## config.mk

```make
export PLATFORM = ihp-sg13g2
export DESIGN_NAME = reg_file_4x8
export DESIGN_NICKNAME = d
export VERILOG_FILES = /design/src/rtl/reg_file_4x8.sv
export SDC_FILE = /design/constraint.sdc
export NUM_CORES = 1
export LEC_CHECK = 0
export ABC_AREA = 1
export BUFFER_PORTS_ARGS = -buffer_cell sg13g2_buf_2
export CELL_PAD_IN_SITES_DETAIL_PLACEMENT = 0
export CELL_PAD_IN_SITES_GLOBAL_PLACEMENT = 1
export CORE_MARGIN = 18
export CORE_UTILIZATION = 40
export CTS_CLUSTER_SIZE = 6
export DETAILED_ROUTE_END_ITERATION = 10
export PLACE_DENSITY_LB_ADDON = 0.05
export RECOVER_POWER = 100
export SYNTH_ARGS = -nofsm -noshare
export SYNTH_HDL_FRONTEND = slang
export SYNTH_SLANG_ARGS = --single-unit
```

## constraint.sdc

```tcl
create_clock -name input_clock -period 1.05 [get_ports input_clock]
set_input_delay 0.0525 -clock input_clock [delete_from_list [all_inputs] [get_ports input_clock]]
set_output_delay 0.0525 -clock input_clock [all_outputs]
set_load 0.01 [all_outputs]
```

## src/rtl/reg_file_4x8.sv

```systemverilog
// Four-entry register file with two registered read ports and one write port.
// Ports: input_clock/input_reset, write port (enable, 2-bit select, data),
//        read enable, A/B 2-bit selects, registered A/B data and zero flags.
module reg_file_4x8 #(
    parameter int                    DATA_WIDTH   = 8,
    parameter logic [DATA_WIDTH-1:0] RESET_VALUE  = '0,
    parameter bit                    WRITE_BYPASS = 1'b1
) (
    input  logic                  input_clock,
    input  logic                  input_reset,
    input  logic                  input_write_enable,
    input  logic                  input_write_select1,
    input  logic                  input_write_select2,
    input  logic [DATA_WIDTH-1:0] input_write_data,
    input  logic                  input_read_enable,
    input  logic                  input_read_a_select1,
    input  logic                  input_read_a_select2,
    input  logic                  input_read_b_select1,
    input  logic                  input_read_b_select2,
    output logic [DATA_WIDTH-1:0] output_read_a,
    output logic [DATA_WIDTH-1:0] output_read_b,
    output logic                  output_a_zero,
    output logic                  output_b_zero
);

    localparam logic RESET_ZERO = (RESET_VALUE == '0);

    logic [1:0]            write_index;
    logic [1:0]            read_a_index;
    logic [1:0]            read_b_index;
    logic [3:0]            write_hot;
    logic [DATA_WIDTH-1:0] regs [4];
    logic [DATA_WIDTH-1:0] stored_a;
    logic [DATA_WIDTH-1:0] stored_b;
    logic                  hit_a;
    logic                  hit_b;
    logic [DATA_WIDTH-1:0] next_a;
    logic [DATA_WIDTH-1:0] next_b;

    assign write_index  = {input_write_select2, input_write_select1};
    assign read_a_index = {input_read_a_select2, input_read_a_select1};
    assign read_b_index = {input_read_b_select2, input_read_b_select1};

    always_comb begin
        write_hot = '0;
        unique case (1'b1)
            (write_index == 2'd0): write_hot[0] = input_write_enable;
            (write_index == 2'd1): write_hot[1] = input_write_enable;
            (write_index == 2'd2): write_hot[2] = input_write_enable;
            (write_index == 2'd3): write_hot[3] = input_write_enable;
            default:               write_hot    = '0;
        endcase
    end

    always_ff @(posedge input_clock or posedge input_reset) begin
        if (input_reset) begin
            for (int i = 0; i < 4; i++) begin
                regs[i] <= RESET_VALUE;
            end
        end else begin
            for (int i = 0; i < 4; i++) begin
                if (write_hot[i]) begin
                    regs[i] <= input_write_data;
                end
            end
        end
    end

    assign stored_a = regs[read_a_index];
    assign stored_b = regs[read_b_index];

    // A port collides when the same edge writes the register it reads.
    assign hit_a = input_write_enable && (write_index == read_a_index);
    assign hit_b = input_write_enable && (write_index == read_b_index);

    always_comb begin
        next_a = stored_a;
        next_b = stored_b;
        if (WRITE_BYPASS && hit_a) begin
            next_a = input_write_data;
        end
        if (WRITE_BYPASS && hit_b) begin
            next_b = input_write_data;
        end
    end

    // Flags are computed from the value being captured so they always
    // match the data outputs they sit beside.
    always_ff @(posedge input_clock or posedge input_reset) begin
        if (input_reset) begin
            output_read_a <= RESET_VALUE;
            output_read_b <= RESET_VALUE;
            output_a_zero <= RESET_ZERO;
            output_b_zero <= RESET_ZERO;
        end else if (input_read_enable) begin
            output_read_a <= next_a;
            output_read_b <= next_b;
            output_a_zero <= (next_a == '0);
            output_b_zero <= (next_b == '0);
        end
    end

endmodule

```

* Word-level counts from Yosys, hierarchy flattened *
Cells that the tools add are included.
Widths: inputs -> output; s select.

cells by class
  $lt $le $gt $ge = 2
  reduce and logical (&&, ||, !) cells = 5
  eq/ne operators = 5
  bitwise logic cells = 2
  multiplexer cells = 12

operators with widths
  operator            number
  $mux 8              6
  $bmux 8 s2          2
  $logic_not 8->1     2
  $ge 3x3->1 const B  2
  $not 2->3           2
  $eq 2x2->1          2
  $eq 2x2->1 const B  2
  $mux 1              4
  $eq 2x1->1 const B  1
  $logic_and 1x1->1   2
  $logic_not 2->1     1

word-level totals
  bits in registers = 50
  input port bits = 18
  output and inout port bits = 18
  word-level logic and storage cells = 34

* Logic depth before layout (Yosys ltp) *
Gate-level depths: netlist (run 1).

  depth after elaboration = 6
  mapped depth = 12
  gate-level depth less buffers = 10

* Worst setup path after synthesis (run 1) *
OpenSTA, ideal clock, no wires.

  path type = input port to flip-flop
  start point = in input_read_b_select1
  end point = reg output_b_zero
  setup slack = 85 ps
  library setup time = 118 ps
  arrival = 847 ps
  buffers on the path = 2
  cell stages on the path = 11
  data required time = 932 ps
  path through = buf_8 -> xnor2_1 -> nand3_1 -> buf_4 -> inv_2 -> nand2_1 -> nand2_2 -> nand2_2 -> nor2_1 -> nor2b_1 -> nor2b_1

on the way
  longest elaborated chain between the ends = 6
  elaborated cells on any way between the ends = 8
  classes of those cells = eq/ne (1); mux (4); bitwise (1); reduce/logical (2)

RTL lines
  item                                       RTL line  RTL
  from (decl)                                18        input logic input_read_b_select1,
  $not 2->3 (implied by the code)            70        assign stored_b = regs[read_b_index];
  $bmux 8 s2                                 70
  $mux 8 (implied by the code) (2 in a row)  70
  $mux 8 *                                   82        if (WRITE_BYPASS && hit_b) begin
  $logic_not 8->1 *                          99        output_b_zero <= (next_b == '0);
  to (signal assigned)                       99
  to (decl)                                  23        output logic output_b_zero

Mark *: on every way between the ends. The rest lies on a longest branch, timed or not. The select of a mux whose other input is x is not followed.
A chain may end at the register's enable or synchronous reset.

==> impl_metrics.ini, run 1 <==
[run_status]
outcome = finished, final reports clean

[synthesis]
ys.warnings.count = 1
netlist_instances = 386
avgSynthCellArea_um2 = 13.5
synth.top_cells.by_area = sg13g2_dfrbpq_1, sg13g2_nand2_1, sg13g2_nor2_1
synth_area_leader_cell = sg13g2_dfrbpq_1
postSynthRegisterBits = 50
yosysUniqueCellTypes = 19
net_count_of_the_mapped_netlist = 404
area_share_of_the_largest_cell_type_after_synthesis_pct = 47.0
synth.yosys.seq_area_share_pct = 47.0
syn_std_cell_area_um2 = 5210

[finish]
design.final.nets = 497
syn_to_final_growth_pct = 15.7
most_common_library_cell_in_the_layout_ignoring_fill_and_taps = sg13g2_nand2_1
final_cell_mix = sg13g2_nand2_1, sg13g2_buf_1, sg13g2_nor2_1
final_cell_count_no_fill = 483
final_layout_size_suffix_gt1_share_pct = 8.49
layout.filler_cells = 821
n_antenna_cell = 0

[grt]
grt_util_all_layers_pct = 7.30
global_route_wire_length_before_repair_mm = 18.2
grt_pass1_vias = 2843
largest_net_degree_at_the_start_of_global_routing = 9
antenna_found_initial = 0
globalRouteOverflowTotal = 0

[worst_setup_path]
critical_path.reg2reg.endpoint = output_b_zero
reg2reg_depth = 9
r2r-start = regs[14]
regToRegSetupSlack_ps = 130
timing.critical_path.arrival_ps = 1050
timing.critical_path.from_type = flip-flop
max_fanout_on_critical_path = 3
critical_path_class = flip-flop to flip-flop
worstSetupEndpointType = flip-flop
crit_path_frequent_cell = sg13g2_nor2_1
ordered_cell_list_for_the_critical_path = nor2_1, nor3_1, nor2_1, nand2_1, nand2_1, nand2_2, nor2_1, nor2b_1, nor2b_1
endpoint_required_time_on_the_critical_path_ps = 1180
cpMaxStageDelayCell = sg13g2_dfrbpq_1
worst_path_largest_cell_delay_ps = 200

[timing]
max_freq_ghz = 1.09
grt_setup_unrepaired = false
hold-worst-slack_ps = 86.9
finalSetupViolations = 0
report.final.hold_viol_count = 0
timing.final.crit_period_ps = 921
fin_crit_sh_pct = 87.7
setup_slack_ps = 129
clock_skew_ps = 5.22
finalMaxSlewViolations = 0
totalNegativeSetupSlack_ps = 0
tightestPinTransition_ps = 253
drv_fanout = 0
maxSlewHeadroom_pct = 89.9

[place]
port-buffer-count = 35
pre_cts_ws_ps = -41.3
hpwlAfterDp_mm = 9.05
number_of_placed_instances_taps_included = 467
routabilityCongestion = 0.458

[floorplan]
io_pins = 36
dieWidth_um = 150
well_tap_count = 0
initial_core_util_pct = 41.8
std_cell_rows = 29
fp.dieH_um = 150
floorplan.core_area_um2 = 12500
die_area_um2 = 22500

[power]
total_power_w = 0.00462
vdd_drop_max_mv = 9.54
p_leak_nw = 416
power_density_nw_per_um2 = 767

[hold_path]
hold_class = primary input to flip-flop
worst_hold_path.endpoint = regs[15]
hold_path_cells = 3
holdCritStartpoint = input_write_data[7]

[clocking]
clk_transition_reported_paths_ps = 50
worstSkewPairLatency_ps = 230
clock_tree.htree_level_count = 3
cts_buffers = 9
tritoncts_clock_tree = done
cts_root_buf = sg13g2_buf_4
cts.sinks = 50
cts_buffer_depth = 2

[route]
drtPass1Iterations = 4
drc_errors = 0
routed_wire_length_per_instance_um = 23.5
total_number_of_vias = 2721
wl_metal2_mm = 6.10
vias_per_std_cell = 5.63
antenna_left = 0
metal3_length_mm = 4.95
drt_iter0_drc = 110
detail_route.wirelength_mm = 11.3
metal4WireLength_um = 306

[job]
max_cap_violations = 0
==> kinds of logic after synthesis <==
family	after synthesis	synth area share [%]
xor+xnor	4	1.11
flops	50	47.0
mux	10	3.48
simple gates	211	31.1
buf+inv	54	7.38
compound gates	57	9.92
==> final cells by class <==
class,count,area [um^2],area share [%]
clock buffer,9,131,2.17
clock inverter,6,32.7,0.542
inverter,34,189,3.13
multi-input combinational,282,2370,39.4
sequential,50,2450,40.6
timing repair buffer,102,856,14.2
==> flip-flops by register name (all words and copies together), names as in the netlist <==
name           flops
output_b_zero      1
output_read_b      8
output_a_zero      1
output_read_a      8
regs              32
==> stage by stage <==
step           cell area [um^2]  util [%]
2_1_floorplan              5210         -
3_3_place_gp               5910      47.4
3_5_place_dp               5910      47.4
4_1_cts                    6090      48.9
5_1_grt                    6030      48.4
6_report                   6030      48.4
==> worst max-delay path by stage <==
| stage | slack (ps) | depth (start not counted) | endpoint | start |
|---|---|---|---|---|
| floorplan | 90 | 11 | output_b_zero | input_read_b_select1 |
| global placement | -50 | 12 | output_a_zero | input_read_a_select1 |
| detailed placement | -40 | 12 | output_a_zero | input_read_a_select1 |
| CTS | 70 | 10 | output_a_zero | regs[19] |
| global route | 7 | 10 | output_a_zero | regs[1] |
| finish | 130 | 9 | output_b_zero | regs[14] |
==> where the power goes <==
part           switching [W]  internal [W]  total (W)
sequential          0.000119       0.00293    0.00305
combinational       0.000464      0.000336   0.000801
clock               0.000443      0.000334   0.000777
total                0.00103       0.00360    0.00462
==> synth_stat cells (all sizes together) <==
master / number
mux2: 10
nor3: 10
dfrbpq: 50
nor2: 75
o21ai: 36
buf: 20
xnor2: 3
nand3: 20
a21oi: 21
xor2: 1
nor2b: 5
nand2: 101
inv: 34
==> per-layer routing <==
layer   track usage (%)  vias up  part of all wire (%)
Metal2             18.5     1220                    54
Metal5                0        -                     0
Metal4                0        0                   2.7
Metal3             11.5       53                    44
Metal1                -     1448                     -
==> critical path, delay by kind of cell, from the launching register on <==
| kind | cells | cell delay (ps) |
|---|---|---|
| DFF | 1 | 200 |
| and+or+nand+nor | 9 | 610 |
==> repair_timing <==
action                     4_1_cts  5_1_grt
setup buffers                    0        0
resized for setup                0        2
setup endpoints to repair        0        1
hold buffers                     1        0
hold endpoints to repair         1        0
(Power assumes the default switching activity.)
==> inputs of run 2 (changes only) <==
--- a/config.mk
+++ b/config.mk
@@ -6,13 +6,13 @@
 export NUM_CORES = 1
 export LEC_CHECK = 0
 export ABC_AREA = 1
-export BUFFER_PORTS_ARGS = -buffer_cell sg13g2_buf_2
 export CELL_PAD_IN_SITES_DETAIL_PLACEMENT = 0
 export CELL_PAD_IN_SITES_GLOBAL_PLACEMENT = 1
 export CORE_MARGIN = 18
 export CORE_UTILIZATION = 40
 export CTS_CLUSTER_SIZE = 6
 export DETAILED_ROUTE_END_ITERATION = 10
+export DONT_BUFFER_PORTS = 1
 export PLACE_DENSITY_LB_ADDON = 0.05
 export RECOVER_POWER = 100
 export SYNTH_ARGS = -nofsm -noshare
==> run 2 against run 1 <==
Against the previous run:
- die area stayed put
- largest power group unchanged
- global-route usage is 0.32 points lower
- sequential share of layout area is 3.2 points higher
==> impl_metrics.ini, run 2 (same netlist as run 1, synthesis figures left out) <==
[finish]
final_layout_size_suffix_gt1_share_pct = 6.16
design.final.nets = 436
largest_registers = regs: 32 flops, output_read_a: 8 flops, output_read_b: 8 flops
n_antenna_cell = 0
flip_flop_count_of_the_largest_register_after_layout = 32
syn_to_final_growth_pct = 7.31
final_cell_mix = sg13g2_nand2_1, sg13g2_nor2_1, sg13g2_dfrbpq_1
most_common_library_cell_in_the_layout_ignoring_fill_and_taps = sg13g2_nand2_1
largest_register_by_flop_count = regs
final_util_pct = 44.8

[timing]
finalMaxSlewViolations = 0
finalSetupViolations = 0
max_freq_ghz = 1.06
clock_skew_ps = 7.13
drv_fanout = 0
grt_setup_unrepaired = false
fin_crit_sh_pct = 90.0
timing.final.crit_period_ps = 945
setup_slack_ps = 105
tightestPinTransition_ps = 327
report.final.hold_viol_count = 0
maxSlewHeadroom_pct = 87.0

[clocking]
clk_transition_reported_paths_ps = 50
cts_root_buf = sg13g2_buf_4
worstSkewPairLatency_ps = 240
cts.sinks = 50
clock_tree.htree_level_count = 3
tritoncts_clock_tree = done
cts_buffers = 9
cts_buffer_depth = 2

[hold_path]
hold_class = primary input to flip-flop

[worst_setup_path]
worstSetupEndpointType = flip-flop
timing.critical_path.from_type = primary input
cpMaxStageDelayCell = sg13g2_dlygate4sd3_1
kind_of_cell_adding_the_most_delay_to_the_critical_path = buffers and inverters
critical_path_class = primary input to flip-flop
number_of_buffer_and_inverter_instances_along_the_worst_setup_path = 2
timing.critical_path.arrival_ps = 1070
worst_path_largest_cell_delay_ps = 390
max_fanout_on_critical_path = 12
ordered_cell_list_for_the_critical_path = xor2_1, nor2_2, buf_1, nand3_1, nand2_1, dlygate4sd3_1, nor2_2, nand3_1, nor2b_1, nor2b_1
endpoint_required_time_on_the_critical_path_ps = 1180

[floorplan]
well_tap_count = 0
io_pins = 36
dieWidth_um = 150
floorplan.core_area_um2 = 12500
fp.dieH_um = 150
initial_core_util_pct = 41.8
std_cell_rows = 29
die_area_um2 = 22500

[run_status]
outcome = finished, final reports clean

[route]
vias_per_std_cell = 5.91
detail_route.wirelength_mm = 11.1
drtPass1Iterations = 4
drc_errors = 0
drt_iter0_drc = 117
antenna_left = 0
total_number_of_vias = 2492
routed_wire_length_per_instance_um = 26.3

[grt]
grt_pass1_vias = 2555
largest_net_degree_at_the_start_of_global_routing = 28
grt_util_all_layers_pct = 6.98
global_route_wire_length_before_repair_mm = 17.3
globalRouteOverflowTotal = 0
antenna_found_initial = 0

[job]
max_cap_violations = 0

[place]
port-buffer-count = 0
routabilityCongestion = 0.465
pre_cts_ws_ps = -5.83
hpwlAfterDp_mm = 8.39

[power]
power_frac_clock_pct = 17.4
power_density_nw_per_um2 = 805
comb_power_share_pct = 13.8
vdd_drop_max_mv = 17.5
power.internal_w = 0.00353
netSwitchingPower_w = 0.000973
power.sequential.fraction_pct = 68.8
p_leak_nw = 441
p_sw_share_pct = 21.6
==> run 2: changes by cell type in the layout (fill, tap and decap cells not counted), sizes merged <==
cell	change
dlygate4sd3	+7
buf	-68
==> run 2: cell type report <==
class                           instances  area (um^2)
Clock buffer                            9          131
Clock inverter                          6         32.7
Fill cell                             829         6880
Inverter                               34          191
Multi-Input combinational cell        282         2380
Sequential cell                        50         2450
Timing Repair Buffer                   41          403
==> run 2: final timing paths <==
check	cells past startpoint	slack [ps]	to	start
worst max-delay path	10	100	output_a_zero	input_read_a_select2
worst min-delay path	2	10	regs[3]	input_write_data[3]
worst max register to register	9	130	output_a_zero	regs[14]
worst min register to register	2	290	regs[29]	regs[29]
max in group asynchronous	3	400	regs[3]	input_reset
min in group asynchronous	1	100	output_read_a[5]	input_reset
==> run 2: worst reg2reg max path: cells and delay by family, from the launching register on <==
kind	cells	stage delay (ps)
and+or+nand+nor	9	600
DFF	1	210
==> run 2: metal layers <==
layer   vias up  track usage (%)  routed length (um)
Metal2     1146             16.9                5740
Metal3       22             11.5                5240
Metal1     1324                -                   -
Metal5        -                0                   0
Metal4        0                0                 135
==> run 2: metrics by stage <==
stage | cells | setup TNS (ps) | total power [W] | hold WS [ps] | instance area, um^2
after floorplan | 386 | 0 | 0.00355 | 205 | 5210
after global placement | 396 | -14.3 | 0.00372 | 144 | 5280
after detailed placement | 396 | -5.83 | 0.00373 | 150 | 5280
after CTS | 416 | 0 | 0.00452 | 1.19 | 5530
after global routing | 422 | 0 | 0.00473 | 4.06 | 5590
final | 422 | 0 | 0.00450 | 9.76 | 5590
==> run 2: timing repair <==
action	4_1_cts	5_1_grt
endpoints found under the setup margin	0	3
setup buffers	0	0
hold endpoints to repair	23	5
gates resized for setup	0	11
hold buffers	5	3
==> run 2: power groups by stage <==
stage          logic [W]  clock network, W  registers (W)
6_report        0.000622          0.000783        0.00309
5_1_grt         0.000718          0.000883        0.00313
3_5_place_dp    0.000591                 0        0.00314
2_1_floorplan   0.000478                 0        0.00307
3_3_place_gp    0.000589                 0        0.00314
4_1_cts         0.000615          0.000807        0.00310
